--- src/rtl/gray_arb_pkg.sv ---
// Shared types and gray-code helpers for the gray ticket arbiter.
// Helpers work on 32-bit values; callers cast to their own width (W <= 32).
package gray_arb_pkg;

  typedef enum logic {IDLE, HOLD} gta_state_e;

  function automatic logic [31:0] bin2gray(input logic [31:0] b);
    return b ^ (b >> 1);
  endfunction

  function automatic logic [31:0] gray2bin(input logic [31:0] g);
    logic [31:0] b;
    b = g;
    for (int s = 1; s < 32; s = s << 1) b = b ^ (b >> s);
    return b;
  endfunction

endpackage

--- src/rtl/gray_rr_pick.sv ---
// Combinational round-robin picker: first set request at or after ptr,
// searching circularly.
module gray_rr_pick #(
  parameter int NREQ = 4,
  parameter int PW   = $clog2(NREQ)
) (
  input  logic [NREQ-1:0] req,
  input  logic [PW-1:0]   ptr,
  output logic [NREQ-1:0] onehot,
  output logic [PW-1:0]   idx,
  output logic            any
);

  int          c;
  logic [PW-1:0] c_idx;

  always_comb begin
    onehot = '0;
    idx    = '0;
    any    = 1'b0;
    c      = 0;
    c_idx  = '0;
    for (int i = 0; i < NREQ; i++) begin
      c     = (int'(ptr) + i) % NREQ;
      c_idx = PW'(c);
      if (!any && req[c_idx]) begin
        any           = 1'b1;
        idx           = c_idx;
        onehot[c_idx] = 1'b1;
      end
    end
  end

endmodule

--- src/rtl/gray_ticket_arbiter.sv ---
// Round-robin arbiter handing out tickets from one shared gray counter,
// with an optional idle hold window after each grant.
module gray_ticket_arbiter
  import gray_arb_pkg::*;
#(
  parameter int NREQ     = 4,
  parameter int W        = 4,
  parameter int HOLD_CYC = 0
) (
  input  logic            clk,
  input  logic            rst_n,
  input  logic            en,
  input  logic            clr,
  input  logic [NREQ-1:0] req,
  output logic [NREQ-1:0] gnt,
  output logic [W-1:0]    ticket,
  output logic [W-1:0]    cnt_gray,
  output logic            wrap,
  output logic            busy
);

  localparam int PW = $clog2(NREQ);
  localparam int HW = 8;

  gta_state_e      state, state_nx;
  logic [W-1:0]    bin, bin_nx, cnt_gray_nx, ticket_nx;
  logic [PW-1:0]   ptr, ptr_nx, pick_idx;
  logic [NREQ-1:0] pick_onehot, gnt_nx;
  logic            pick_any, wrap_nx;
  logic [HW-1:0]   hold_cnt, hold_nx;

  gray_rr_pick #(.NREQ(NREQ), .PW(PW)) u_pick (
    .req    (req),
    .ptr    (ptr),
    .onehot (pick_onehot),
    .idx    (pick_idx),
    .any    (pick_any)
  );

  always_comb begin
    state_nx  = state;
    bin_nx    = bin;
    ticket_nx = ticket;
    ptr_nx    = ptr;
    hold_nx   = hold_cnt;
    gnt_nx    = '0;
    wrap_nx   = 1'b0;
    if (clr) begin
      bin_nx   = '0;
      state_nx = IDLE;
      hold_nx  = '0;
    end else begin
      case (state)
        IDLE: begin
          if (en && pick_any) begin
            gnt_nx    = pick_onehot;
            ticket_nx = cnt_gray;
            bin_nx    = bin + W'(1);
            wrap_nx   = &bin;
            ptr_nx    = (pick_idx == PW'(NREQ - 1)) ? '0 : pick_idx + PW'(1);
            if (HOLD_CYC > 0) begin
              state_nx = HOLD;
              hold_nx  = HW'(HOLD_CYC - 1);
            end
          end
        end
        HOLD: begin
          if (hold_cnt == '0) state_nx = IDLE;
          else                hold_nx  = hold_cnt - HW'(1);
        end
        default: state_nx = IDLE;
      endcase
    end
    // gray is formed before the flop so cnt_gray never glitches through a decode
    cnt_gray_nx = W'(bin2gray(32'(bin_nx)));
  end

  always_ff @(posedge clk or negedge rst_n) begin
    if (!rst_n) begin
      state    <= IDLE;
      bin      <= '0;
      cnt_gray <= '0;
      ticket   <= '0;
      gnt      <= '0;
      wrap     <= 1'b0;
      ptr      <= '0;
      hold_cnt <= '0;
    end else begin
      state    <= state_nx;
      bin      <= bin_nx;
      cnt_gray <= cnt_gray_nx;
      ticket   <= ticket_nx;
      gnt      <= gnt_nx;
      wrap     <= wrap_nx;
      ptr      <= ptr_nx;
      hold_cnt <= hold_nx;
    end
  end

  assign busy = (state == HOLD);

endmodule

--- config.mk ---
export PLATFORM = ihp-sg13g2
export DESIGN_NAME = gray_ticket_arbiter
export DESIGN_NICKNAME = d
export VERILOG_FILES = /design/src/rtl/gray_arb_pkg.sv /design/src/rtl/gray_rr_pick.sv /design/src/rtl/gray_ticket_arbiter.sv
export SDC_FILE = /design/constraint.sdc
export NUM_CORES = 1
export LEC_CHECK = 0
export BUFFER_PORTS_ARGS = -buffer_cell sg13g2_buf_1
export CAP_MARGIN = 10
export CELL_PAD_IN_SITES_DETAIL_PLACEMENT = 1
export CELL_PAD_IN_SITES_GLOBAL_PLACEMENT = 1
export CORE_MARGIN = 20
export CORE_UTILIZATION = 48
export CTS_CLUSTER_SIZE = 4
export DETAILED_ROUTE_END_ITERATION = 6
export PLACE_DENSITY = 0.84
export SLEW_MARGIN = 25
export SYNTH_ARGS = -nofsm -noshare
export SYNTH_HDL_FRONTEND = slang
export SYNTH_HIERARCHICAL = 1
export SYNTH_SLANG_ARGS = --single-unit
--- constraint.sdc ---
create_clock -name clk -period 2.95 [get_ports clk]
set_clock_uncertainty 0.1 [all_clocks]
set_input_delay 0.7375 -clock clk [delete_from_list [all_inputs] [get_ports clk]]
set_output_delay 0.7375 -clock clk [all_outputs]
set_load 0.03 [all_outputs]
Word level (Yosys, flattened, before mapping)
Index checks and enable logic that the tools add are counted.

word-level totals
  bits in registers = 28
  input bits = 8
  output and inout port bits = 14
  word-level logic and storage cells = 90

cells by class
  add/subtract/negate cells = 6
  order comparisons = 8
  equal/unequal tests = 2
  mux-type cells = 44
  bitwise operators = 6
  reduce and logical (&&, ||, !) cells = 16

operators by type and width
  cell                                                                           number
  4-bit two-way mux                                                              10
  8-bit two-way mux                                                              3
  1-bit two-way mux                                                              18
  2-bit by 3-bit less-than comparator with 1-bit output (second input constant)  4
  4-bit OR                                                                       3
  2-bit two-way mux                                                              5
  1-bit binary-select mux with 2-bit select                                      4
  1-bit demux with 2-bit select                                                  4
  2-bit by 1-bit >= comparator with 1-bit output (second input constant)         4
  1-bit logical AND                                                              8
  8-bit zero test                                                                1
  8-bit by 1-bit subtractor with 8-bit output (second input constant)            1
  2-bit by 1-bit adder with 2-bit output (second input constant)                 2
  2-bit adder (second input constant)                                            2
  4-bit by 1-bit adder with 4-bit output (second input constant)                 1
  4-bit AND reduction                                                            1
  4-bit by 3-bit XOR with 4-bit output                                           1
  1-bit zero test                                                                3
  3-bit AND reduction                                                            1
  2-bit == test (second input constant)                                          1
  2-bit inequality test (second input constant)                                  1
  1-bit NOT                                                                      2
  2-bit AND reduction                                                            1
  2-bit nonzero test                                                             1

Logic depth before layout (Yosys ltp)
Gate-level depths: netlist of the first run.

  depth after elaboration = 17
  depth in mapped cells = 8
  mapped depth without buffers = 6

Hierarchy
Netlist of the first run, hierarchy kept.

by module, submodules not included
  module               instances  cells an instance  area an instance (um^2)  seq. area each (um^2)
  gray_ticket_arbiter  1          112                2175.5                   1322.7
  gray_rr_pick         1          31                 303.0                    0.0

Worst setup path before layout of the first run
OpenSTA, ideal clock, no wires.

  path type = input -> register
  start = input port req[0]
  end = register ticket[0]
  setup time = 0.122 ns
  data arrival time = 1.385 ns
  data required time = 2.728 ns
  setup slack = 1.343 ns
  cell stages on the path = 7
  path buffers = 2
  path through = inv_1 -> nand4_1 -> nand3b_1 -> buf_4 -> nor2_1 -> buf_8 -> mux2_1

on the way
  word-level cells in the longest chain between the ends = 14
  elaborated cells on any way between the ends = 20
  those cells by class = 12 x mux; 8 x reduce/logical

RTL lines
  element                                    line                       RTL
  start: declaration                         gray_ticket_arbiter.sv:14  input logic [NREQ-1:0] req,
  1-bit binary-select mux with 2-bit select  gray_rr_pick.sv:26         if (!any && req[c_idx]) begin
  1-bit two-way mux (implied by the code)    gray_rr_pick.sv:26
  1-bit two-way mux                          gray_rr_pick.sv:26
  1-bit zero test                            gray_rr_pick.sv:26
  1-bit logical AND                          gray_rr_pick.sv:26
  1-bit two-way mux                          gray_rr_pick.sv:26
  1-bit zero test                            gray_rr_pick.sv:26
  1-bit logical AND                          gray_rr_pick.sv:26
  1-bit two-way mux                          gray_rr_pick.sv:26
  1-bit zero test                            gray_rr_pick.sv:26
  1-bit logical AND                          gray_rr_pick.sv:26
  1-bit two-way mux (*)                      gray_rr_pick.sv:26
  named net pick_any                         gray_ticket_arbiter.sv:29  logic pick_any, wrap_nx;
  1-bit logical AND (*)                      gray_ticket_arbiter.sv:55  if (en && pick_any) begin
  3-bit AND reduction (no line) (*)          -
  end signal: assignment                     gray_ticket_arbiter.sv:92  ticket <= ticket_nx;
  end: declaration                           gray_ticket_arbiter.sv:16  output logic [W-1:0] ticket,

Mark *: on every way through the listed nets, which the timed path passes. The rest lies on a longest branch. The select of a mux whose other input is x is not followed.
A chain may end at the register's enable or synchronous reset.

Final worst setup path of the first run
Same ends and word-level chain as after synthesis.

==> results_dict.tcl, run 1 <==
set metrics [dict create \
    status "finished, final reports clean" \
    synth_nets 151 \
    area_delta_synth_final_pct 8.272 \
    finalSetupTns_ns 0 \
    p_int_uw 646.9 \
    drv_fanout 0 \
    syn_area_um2 2478 \
    p_leak_nw 129.9 \
    maxSlewHeadroom_pct 87.62 \
    grt_max_degree 9 \
    cp_slowest_stage_delay_ns 0.34 \
    crit_required_ns 2.92 \
    dieArea_um2 12510 \
    cts_sinks 27 \
    row_count 18 \
    timing.final.ws_setup_ns 0.8562 \
    drive_above_1_share_pct 5.233 \
    yosysTopAreaCellShare_pct 53.37 \
    path_max_fanout 8 \
    drcViolationCount 0 \
    tightest_slew_ns 0.3104 \
    min_path_type "flip-flop to flip-flop" \
    setup_viol 0 \
    synth-seq-cells 27 \
    swShare_pct 19.90 \
    syn_inst 143 \
    top_layer "Metal4" \
    fin_crit_sh_pct 70.98 \
    start_util_pct 50.93 \
    crit_slowest_cell "nor2_1" \
    io-pin-count 22 \
    diodes 0 \
    cts.clk_slew.worst_paths_ns 0.04 \
    yosys.area.top_type "dfrbpq_1" \
    min_period_ns 2.094 \
    path_common_cell "buf_1" \
    final_area_um2 2684 \
    p_comb_share_pct 16.6 \
    dr_wl_metal4_um 74 \
    grt_use_total_pct 5.146 \
    postRouteAntennaNets 0 \
    slew_violations 0 \
    cp.arrival_ns 2.07 \
    cts_hold_buffers 0 \
    syn_avg_cell_area_um2 17.33 \
    rsz0062_at_grt "no" \
    post-cts-setup-buffer-count 0 \
    routed_via_density 6.163 \
    h-tree-depth 2 \
    drt-metal2-wl_um 2579 \
    synth_seq_area_share_pct 53.37 \
    synth_area_leaders "dfrbpq_1, a21oi_1, mux2_1" \
    ir_drop_mv 2.273 \
    first_global_vias 1114 \
    coreArea_um2 4866 \
    cts_max_path_buffers 2 \
    place_ws_ns 0.6847 \
    max_freq_mhz 477.6 \
    clock_power_share_pct 16.6 \
    die_y_um 111.9 \
    grt.overflow.total 0 \
    cp-start-kind "input port" \
    critPathKind "input port to flip-flop" \
    cp-end-kind "flip-flop" \
    globalplace.congestion 0.4907 \
    yosysWarnings 4 \
    grt_pass1_wl_um 7048 \
    placed_cell_area_um2 2605 \
    fp.dieW_um 111.9 \
    wl_metal3_um 1655 \
    dp_hpwl_um 3432 \
    routed_wl_um 4309 \
    antenna_found_initial 0 \
    pwr-share-seq_pct 66.8 \
    synth_cell_types 28 \
    p_sw_uw 160.7 \
    cts_resized 0 \
    vias 1060 \
    hold_viol 0 \
    insertion_delay_ns 0.19 \
    cp_cell_sequence "buf_1 -> inv_1 -> nand4_1 -> nand3b_1 -> nor2_1 -> buf_1 -> mux2_1" \
    fin_util_pct 55.15 \
    taps 0 \
    power_density_nw_per_um2 301.0 \
    cts_made_buffers 5 \
    cap_violations 0 \
    post_drt_wl_per_cell_um 25.05 \
    nNetsFinal 181 \
    cts_tree "done" \
    first_pass_iters 4 \
    clockRootBuffer "buf_4" \
    drt_iter0_markers 19 \
    portBuffers 21 \
]
-- synth_stat cells, drive strengths merged --
| cell | instances |
|---|---|
| and3 | 1 |
| nor2 | 13 |
| inv | 12 |
| nand4 | 1 |
| nand3b | 2 |
| nand2b | 4 |
| or4 | 2 |
| nand2 | 7 |
| a21oi | 17 |
| nor3 | 9 |
| mux2 | 6 |
| xnor2 | 5 |
| a21o | 4 |
| nand3 | 2 |
| a221oi | 2 |
| nor4 | 3 |
| o21ai | 8 |
| nor2b | 4 |
| dfrbpq | 27 |
| buf | 6 |
| or2 | 2 |
| and2 | 4 |
| or3 | 2 |
-- worst paths after layout --
path | startpoint | end | slack (ns) | depth (start not counted)
min reg2reg | cnt_gray[1]$_DFF_PN0_ | ticket[1]$_DFFE_PN0P_ | 0.23 | 1
min in group asynchronous | rst_n | hold_cnt[6]$_DFFE_PN0P_ | 0.77 | 1
max | req[0] | ticket[0]$_DFFE_PN0P_ | 0.86 | 7
max in group asynchronous | rst_n | gnt[0]$_DFF_PN0_ | 1.45 | 3
min | cnt_gray[1]$_DFF_PN0_ | ticket[1]$_DFFE_PN0P_ | 0.23 | 1
max reg2reg | busy$_DFF_PN0_ | ticket[0]$_DFFE_PN0P_ | 1.47 | 4
-- cells in the final DEF (no fill, tap or decap) --
| cell type | n |
|---|---|
| buf_1 | 29 |
| dfrbpq_1 | 27 |
| a21oi_1 | 17 |
| inv_1 | 12 |
| nor2_1 | 11 |
| nor3_1 | 9 |
| o21ai_1 | 8 |
| nand2_1 | 7 |
| mux2_1 | 6 |
| xnor2_1 | 5 |
| buf_4 | 5 |
| and2_1 | 4 |
| nor2b_1 | 4 |
| nand2b_1 | 4 |
| a21o_1 | 4 |
| nor4_1 | 3 |
| nand3b_1 | 2 |
| or3_1 | 2 |
| nor2_2 | 2 |
| nand3_1 | 2 |
| or4_1 | 2 |
| a221oi_1 | 2 |
| and3_1 | 1 |
| or2_1 | 1 |
| inv_2 | 1 |
| or2_2 | 1 |
| nand4_1 | 1 |
-- stage by stage --
step	total power, mW	instances	hold WS (ns)
after global routing	0.8402	172	0.2375
after CTS	0.8112	172	0.2298
after floorplan	0.6533	143	0.1850
after global placement	0.6727	166	0.2031
final	0.8078	172	0.2260
after detailed placement	0.6793	166	0.2149
-- logic make-up after synthesis --
| family | after synthesis | share of synthesized area [%] |
|---|---|---|
| multiplexers | 6 | 4.392 |
| flip-flops | 27 | 53.37 |
| buffers and inverters | 18 | 6.076 |
| XOR/XNOR | 5 | 2.928 |
| AO/OA/AOI/OAI | 31 | 12.37 |
| AND/OR/NAND/NOR | 56 | 20.86 |
-- sequential cells by signal, indices dropped and copies added, names as in the netlist --
| name | cells |
|---|---|
| busy | 1 |
| cnt_gray | 3 |
| wrap | 1 |
| ptr | 2 |
| hold_cnt | 8 |
| gnt | 4 |
| bin | 4 |
| ticket | 4 |
-- layout make-up --
class	instances	area, um2
Multi-Input combinational cell	98	1005
Clock inverter	1	5.443
Inverter	12	67.13
Fill cell	332	2183
Clock buffer	5	72.58
Sequential cell	27	1323
Timing Repair Buffer	29	210.5
-- critical path: cells and delay by family --
| family | cells | cell delay [ns] |
|---|---|---|
| simple gates | 3 | 0.70 |
| buf+inv | 3 | 0.44 |
| mux | 1 | 0.19 |
-- per-layer routing --
metal	track usage [%]	up-vias
Metal3	6.981	18
Metal1	-	576
Metal2	14.68	466
Metal5	0	-
Metal4	0	0
-- power by group through the flow --
stage | registers, mW | clock network, mW | logic (mW)
2_1_floorplan | 0.560 | 0 | 0.0935
3_3_place_gp | 0.545 | 0 | 0.128
3_5_place_dp | 0.546 | 0 | 0.133
4_1_cts | 0.539 | 0.138 | 0.134
5_1_grt | 0.541 | 0.148 | 0.151
6_report | 0.539 | 0.134 | 0.134
Power figures use the tool's default switching activity.
==> run 2: changes to the inputs <==
ABC_AREA = 1   (was not set)
CORE_UTILIZATION = 46   (was 48)
PLACE_DENSITY = 0.8   (was 0.84)
clock period = 2.1 ns   (was 2.95 ns; I/O delays follow)
==> run 2 against run 1 <==
Against the previous run: synthesized cell count is 50% higher; clock-buffer cell count stayed put; first-iteration DRC count grew to 4.1 times the previous value; critical path type is now flip-flop to flip-flop; critical endpoint is now cnt_gray[1]$_DFF_PN0_.
==> results_dict.tcl, run 2 <==
set metrics [dict create \
    status "finished, final reports clean" \
    synth_commonest_cells "nand2_1, dfrbpq_1, inv_1, nand3_1, nand2_2" \
    max_freq_mhz 577.0 \
    dp.cells 240 \
    tightest_slew_ns 0.3377 \
    routed_via_density 5.805 \
    area_delta_synth_final_pct 3.250 \
    rsz0062_at_grt "no" \
    io-pin-count 22 \
    fin_util_pct 49.54 \
    syn_avg_cell_area_um2 14.54 \
    routed_wl_um 5421 \
    die_y_um 122.4 \
    crit_required_ns 2.06 \
    synth_nets 223 \
    path_buf_inv 4 \
    start_util_pct 47.98 \
    yosys.area.top_type "dfrbpq_1" \
    syn_area_um2 3126 \
    diodes 0 \
    cp_cell_sequence "inv_8 -> buf_1 -> nand2_1 -> nand2_1 -> nor2_1 -> nand2_1 -> nand2_1 -> nor3_1 -> nand2_1 -> inv_1 -> nor2_1 -> nor3_2 -> inv_1 -> o21ai_1" \
    cts_resized 0 \
    nNetsFinal 255 \
    post_drt_wl_per_cell_um 22.04 \
    p_sw_uw 545.0 \
    vias 1428 \
    drcViolationCount 0 \
    path_max_fanout 8 \
    syn_inst 215 \
    grt_util_metal2_pct 13.82 \
    row_count 21 \
    worstHoldStart "hold_cnt[7]$_DFFE_PN0P_" \
    synth_cell_types 25 \
    fp.dieW_um 122.4 \
    dp_hpwl_um 4422 \
    first_global_vias 1524 \
    yosysWarnings 4 \
    slew_violations 0 \
    stdcell_count 246 \
    p_leak_nw 189.2 \
    fin_crit_sh_pct 82.53 \
    pwr-share-seq_pct 50.4 \
    hold_viol 0 \
    synth_area_leaders "dfrbpq_1, nand2_1, nand3_1" \
    grt_max_degree 9 \
    cap_violations 0 \
    crit_family "simple AND/OR/NAND/NOR gates" \
    cp.arrival_ns 1.69 \
    grt_pass1_wl_um 9136 \
    r2r_start "ptr[0]$_DFFE_PN0P_" \
    cp-end-kind "flip-flop" \
    setup_viol 0 \
    globalplace.congestion 0.5088 \
    power_density_nw_per_um2 510.1 \
    cts_hold_buffers 0 \
    drive_above_1_share_pct 12.60 \
    min_period_ns 1.733 \
    cp_slowest_stage_delay_ns 0.30 \
    nFillCells 497 \
    busiest_layer "Metal2" \
    maxSlewHeadroom_pct 86.53 \
    portBuffers 21 \
    drt_iter0_markers 78 \
    grt_use_total_pct 5.151 \
    final_area_um2 3228 \
    final_cell_mix "nand2_1, buf_1, dfrbpq_1, inv_1, nand3_1" \
    cts_max_path_buffers 2 \
    grt.overflow.total 0 \
    grt_use_metal4_pct 0 \
    synth.most_common_cell "nand2_1" \
    placed_cell_area_um2 3150 \
    coreArea_um2 6516 \
    postRouteAntennaNets 0 \
    synth_seq_area_share_pct 42.31 \
    cts_made_buffers 5 \
    final_common_cell "nand2_1" \
    first_pass_iters 6 \
    swShare_pct 33.10 \
    clock_power_share_pct 11.7 \
    synthFlopType "dfrbpq_1" \
    post-cts-setup-buffer-count 0 \
    h-tree-depth 2 \
    drv_fanout 0 \
    ir_drop_mv 6.077 \
    finalSetupTns_ns 0 \
    crit_slowest_cell "dfrbpq_1" \
    yosysTopAreaCellShare_pct 42.31 \
    crit_path_start "ptr[0]$_DFFE_PN0P_" \
    taps 0 \
    cp-start-kind "flip-flop" \
    use_metal3_pct 7.596 \
    synth-seq-cells 27 \
    antenna_found_initial 0 \
    cts.clk_slew.worst_paths_ns 0.04 \
    dieArea_um2 14990 \
    cts_sinks 27 \
    critPathKind "flip-flop to flip-flop" \
    clockRootBuffer "buf_4" \
    p_comb_share_pct 37.9 \
    largest_register "hold_cnt" \
    path_common_cell "nand2_1" \
    min_path_type "flip-flop to flip-flop" \
    insertion_delay_ns 0.20 \
    cts_tree "done" \
    largest_register_ffs 8 \
    p_total_mw 1.646 \
    p_int_mw 1.101 \
]
==> run 2: cell types whose count changed in the layout (fill, tap and decap cells not counted), moves of 4 or more <==
cell	previous run	this run
nand2_1	7	45
nand3_1	2	23
nand2_2	0	17
inv_1	12	25
a21oi_1	17	6
nand4_1	1	8
buf_1	29	35
a21o_1	4	0
==> run 2: metrics by stage <==
step | setup slack, ns | hold WS, ns
3_5_place_dp | 0.2774 | 0.1865
3_3_place_gp | 0.3261 | 0.1715
6_report | 0.3668 | 0.1945
4_1_cts | 0.3445 | 0.1994
2_1_floorplan | 0.5654 | 0.1576
5_1_grt | 0.1601 | 0.2163
==> run 2: final cells by class <==
class,count,area (um2),area share [%]
Clock buffer,5,72.58,2.248
Clock inverter,1,5.443,0.1686
Inverter,25,148.8,4.609
Multi-Input combinational cell,153,1424,44.13
Sequential cell,27,1323,40.98
Timing Repair Buffer,35,254.0,7.870
==> run 2: power groups by stage <==
| stage | Combinational, mW | Sequential (mW) | Clock [mW] |
|---|---|---|---|
| 2_1_floorplan | 0.552 | 0.861 | 0 |
| 3_3_place_gp | 0.611 | 0.839 | 0 |
| 3_5_place_dp | 0.623 | 0.840 | 0 |
| 4_1_cts | 0.624 | 0.832 | 0.197 |
| 5_1_grt | 0.698 | 0.838 | 0.213 |
| 6_report | 0.624 | 0.830 | 0.193 |
==> run 2: routing by layer <==
metal	up-vias	wire length, um
Metal2	642	3066
Metal1	775	-
Metal3	11	2294
Metal4	0	60
Metal5	-	0
==> run 2: kinds of logic (layout without fill, tap and decap cells) <==
family | Yosys count | in the layout | synth area share, %
XOR/XNOR | 8 | 8 | 3.714
AO/OA/AOI/OAI | 13 | 13 | 3.772
flip-flops | 27 | 27 | 42.31
buffers and inverters | 35 | 66 | 12.13
AND/OR/NAND/NOR | 129 | 129 | 36.33
multiplexers | 3 | 3 | 1.741
==> run 2: path summary, 6_finish.rpt <==
kind / endpoint / slack (ns) / cells after the start
min in group asynchronous: wrap$_DFF_PN0_ / 0.54 / 1
worst max-delay path: cnt_gray[1]$_DFF_PN0_ / 0.37 / 14
max in group asynchronous: ptr[1]$_DFFE_PN0P_ / 1.06 / 2
worst min-delay path: hold_cnt[7]$_DFFE_PN0P_ / 0.19 / 2
worst min register to register: hold_cnt[7]$_DFFE_PN0P_ / 0.19 / 2
worst max register to register: cnt_gray[1]$_DFF_PN0_ / 0.37 / 14
==> run 2: worst reg2reg max path, stage delays in order (launching register included) <==
cell,delay [ns]
dfrbpq_1,0.30
inv_8,0.06
buf_1,0.16
nand2_1,0.08
nand2_1,0.06
nor2_1,0.08
nand2_1,0.05
nand2_1,0.07
nor3_1,0.13
nand2_1,0.14
inv_1,0.05
nor2_1,0.05
nor3_2,0.11
inv_1,0.07
o21ai_1,0.10
==> run 3: changes to the inputs <==
CORE_UTILIZATION = 41   (was 46)
PLACE_DENSITY = 0.76   (was 0.8)
clock period = 1.54 ns   (was 2.1 ns; I/O delays follow)
==> run 3 against run 2 <==
Against the previous run: first-iteration DRC count shrank 38%; sequential share of layout area shrank 2.5 points; utilization shrank 1.9 points; worst setup slack lost 0.27 ns; maximum frequency grew 20%; global-route usage shrank 0.26 points; sequential cell count is the same; critical path type unchanged; largest power group unchanged.
==> results_dict.tcl, run 3 (synthesis gave the netlist of run 2 again) <==
set metrics [dict create \
    status "finished, final reports clean" \
    cp-end-kind "flip-flop" \
    cp-start-kind "flip-flop" \
    grt_use_total_pct 4.896 \
    dieArea_um2 16210 \
    reg2reg_depth 9 \
    register_area_um2 1325 \
    cap_violations 0 \
    h-tree-depth 2 \
    taps 0 \
    drcViolationCount 0 \
    io-pin-count 22 \
    setup_viol 0 \
    routed_wl_um 5419 \
    pwr-share-seq_pct 49.0 \
    max_freq_mhz 693.2 \
    largest_register "hold_cnt" \
    globalplace.congestion 0.4800 \
    cp_cell_sequence "buf_4 -> xor2_1 -> nand2_1 -> nand2_2 -> nand2_2 -> nor2b_1 -> a21oi_1 -> xnor2_1 -> o21ai_1" \
    maxSlewHeadroom_pct 91.58 \
    min_period_ns 1.443 \
    final_common_cell "buf_1" \
    cts_sinks 27 \
    fin_util_pct 47.61 \
    largest_register_ffs 8 \
    routed_via_density 5.404 \
    p_sw_uw 753.5 \
    cts_max_path_buffers 2 \
    fin_crit_sh_pct 93.68 \
    first_global_vias 1583 \
    drv_fanout 0 \
    drive_above_1_share_pct 13.60 \
    cts_made_buffers 5 \
    die_y_um 127.3 \
    clockRootBuffer "buf_4" \
    cts_tree "done" \
    start_util_pct 43.27 \
    cp_slowest_stage_delay_ns 0.26 \
    critPathKind "flip-flop to flip-flop" \
    postRouteAntennaNets 0 \
    coreArea_um2 7225 \
    nFillCells 563 \
    grt_pass1_wl_um 9201 \
    finalSetupTns_ns 0 \
    power_density_nw_per_um2 673.7 \
    insertion_delay_ns 0.19 \
    ir_drop_mv 8.046 \
    grt_max_degree 9 \
    row_count 22 \
    final_cell_mix "buf_1, nand2_1, dfrbpq_1, inv_1, nand3_1" \
    first_pass_iters 4 \
    cp.arrival_ns 1.40 \
    post-cts-setup-buffer-count 0 \
    p_leak_nw 217.6 \
    clock_power_share_pct 11.2 \
    area_delta_synth_final_pct 10.04 \
    vias 1470 \
    dp_hpwl_um 4521 \
    dp.cells 266 \
    p_comb_share_pct 39.7 \
    swShare_pct 32.51 \
    tightest_slew_ns 0.2111 \
    grt.overflow.total 0 \
    hold_depth 2 \
    stdcell_count 272 \
    crit_required_ns 1.50 \
    nNetsFinal 281 \
    antenna_found_initial 0 \
    multi_input_area_um2 1435 \
    post_drt_wl_per_cell_um 19.92 \
    drt_iter0_markers 48 \
    fp.dieW_um 127.3 \
    fin_hold_ws_ns 0.1888 \
    portBuffers 21 \
    min_path_type "flip-flop to flip-flop" \
    hold_viol 0 \
    cts.clk_slew.worst_paths_ns 0.05 \
    path_common_cell "nand2_2" \
    crit_slowest_cell "dfrbpq_2" \
    slew_violations 0 \
    p_int_mw 1.564 \
    diodes 0 \
    path_max_fanout 8 \
]
run 3: changes by cell type in the layout (fill, tap and decap cells not counted):
| cell | before | now |
|---|---|---|
| nand2_2 | 17 | 18 |
| dfrbpq_2 | 0 | 1 |
| nand2_1 | 45 | 44 |
| nor3_2 | 2 | 3 |
| nor3_1 | 7 | 6 |
| buf_1 | 35 | 58 |
| buf_4 | 5 | 6 |
| buf_2 | 0 | 2 |
| dfrbpq_1 | 27 | 26 |
run 3: stage by stage:
step           cell area, um2  power, mW  setup WS (ns)
3_3_place_gp             3342      2.035      0.0004237
3_5_place_dp             3342      2.066       -0.05982
2_1_floorplan            3126      1.927         0.1454
4_1_cts                  3422      2.326        0.06191
6_report                 3440      2.318        0.09738
5_1_grt                  3440      2.472      -0.008474
run 3: final timing paths:
| kind | from | end | slack [ns] |
|---|---|---|---|
| min reg2reg | hold_cnt[7]$_DFFE_PN0P_ | hold_cnt[7]$_DFFE_PN0P_ | 0.19 |
| min in group asynchronous | rst_n | hold_cnt[4]$_DFFE_PN0P_ | 0.33 |
| max in group asynchronous | rst_n | gnt[1]$_DFF_PN0_ | 0.72 |
| max | ptr[0]$_DFFE_PN0P_ | ptr[1]$_DFFE_PN0P_ | 0.1 |
| max reg2reg | ptr[0]$_DFFE_PN0P_ | ptr[1]$_DFFE_PN0P_ | 0.1 |
| min | hold_cnt[7]$_DFFE_PN0P_ | hold_cnt[7]$_DFFE_PN0P_ | 0.19 |
run 3: metal layers:
metal | wire, um | GRT usage [%]
Metal5 | 0 | 0
Metal4 | 29 | 0
Metal3 | 2282 | 7.423
Metal2 | 3107 | 12.83
run 3: critical path, delay by kind of cell, from the launching register on:
family                    cells  cell delay [ns]
AOI/OAI and AO/OA             2             0.21
xor gates and xnor gates      2             0.28
buffers and inverters         1             0.15
DFF                           1             0.26
and+or+nand+nor               4             0.31
run 3: timing repair:
action                                 CTS  global route
resized for setup                        1             4
setup endpoints to repair                1             2
endpoints found under the hold margin    0             0
hold buffers                             0             0
run 3: power groups by stage:
| stage | clock network, mW | registers, mW | logic [mW] |
|---|---|---|---|
| 6_report | 0.260 | 1.14 | 0.921 |
| 5_1_grt | 0.291 | 1.14 | 1.04 |
| 4_1_cts | 0.268 | 1.14 | 0.921 |
| 3_5_place_dp | 0 | 1.15 | 0.918 |
| 3_3_place_gp | 0 | 1.14 | 0.891 |
| 2_1_floorplan | 0 | 1.17 | 0.753 |
run 3: cell type report:
class,instances,area share [%]
multi-input cells,153,41.72
flip-flops and latches,27,38.50
repair buffers,61,13.19
inverters,25,4.325
clock buffers,5,2.110
clock inverters,1,0.1582
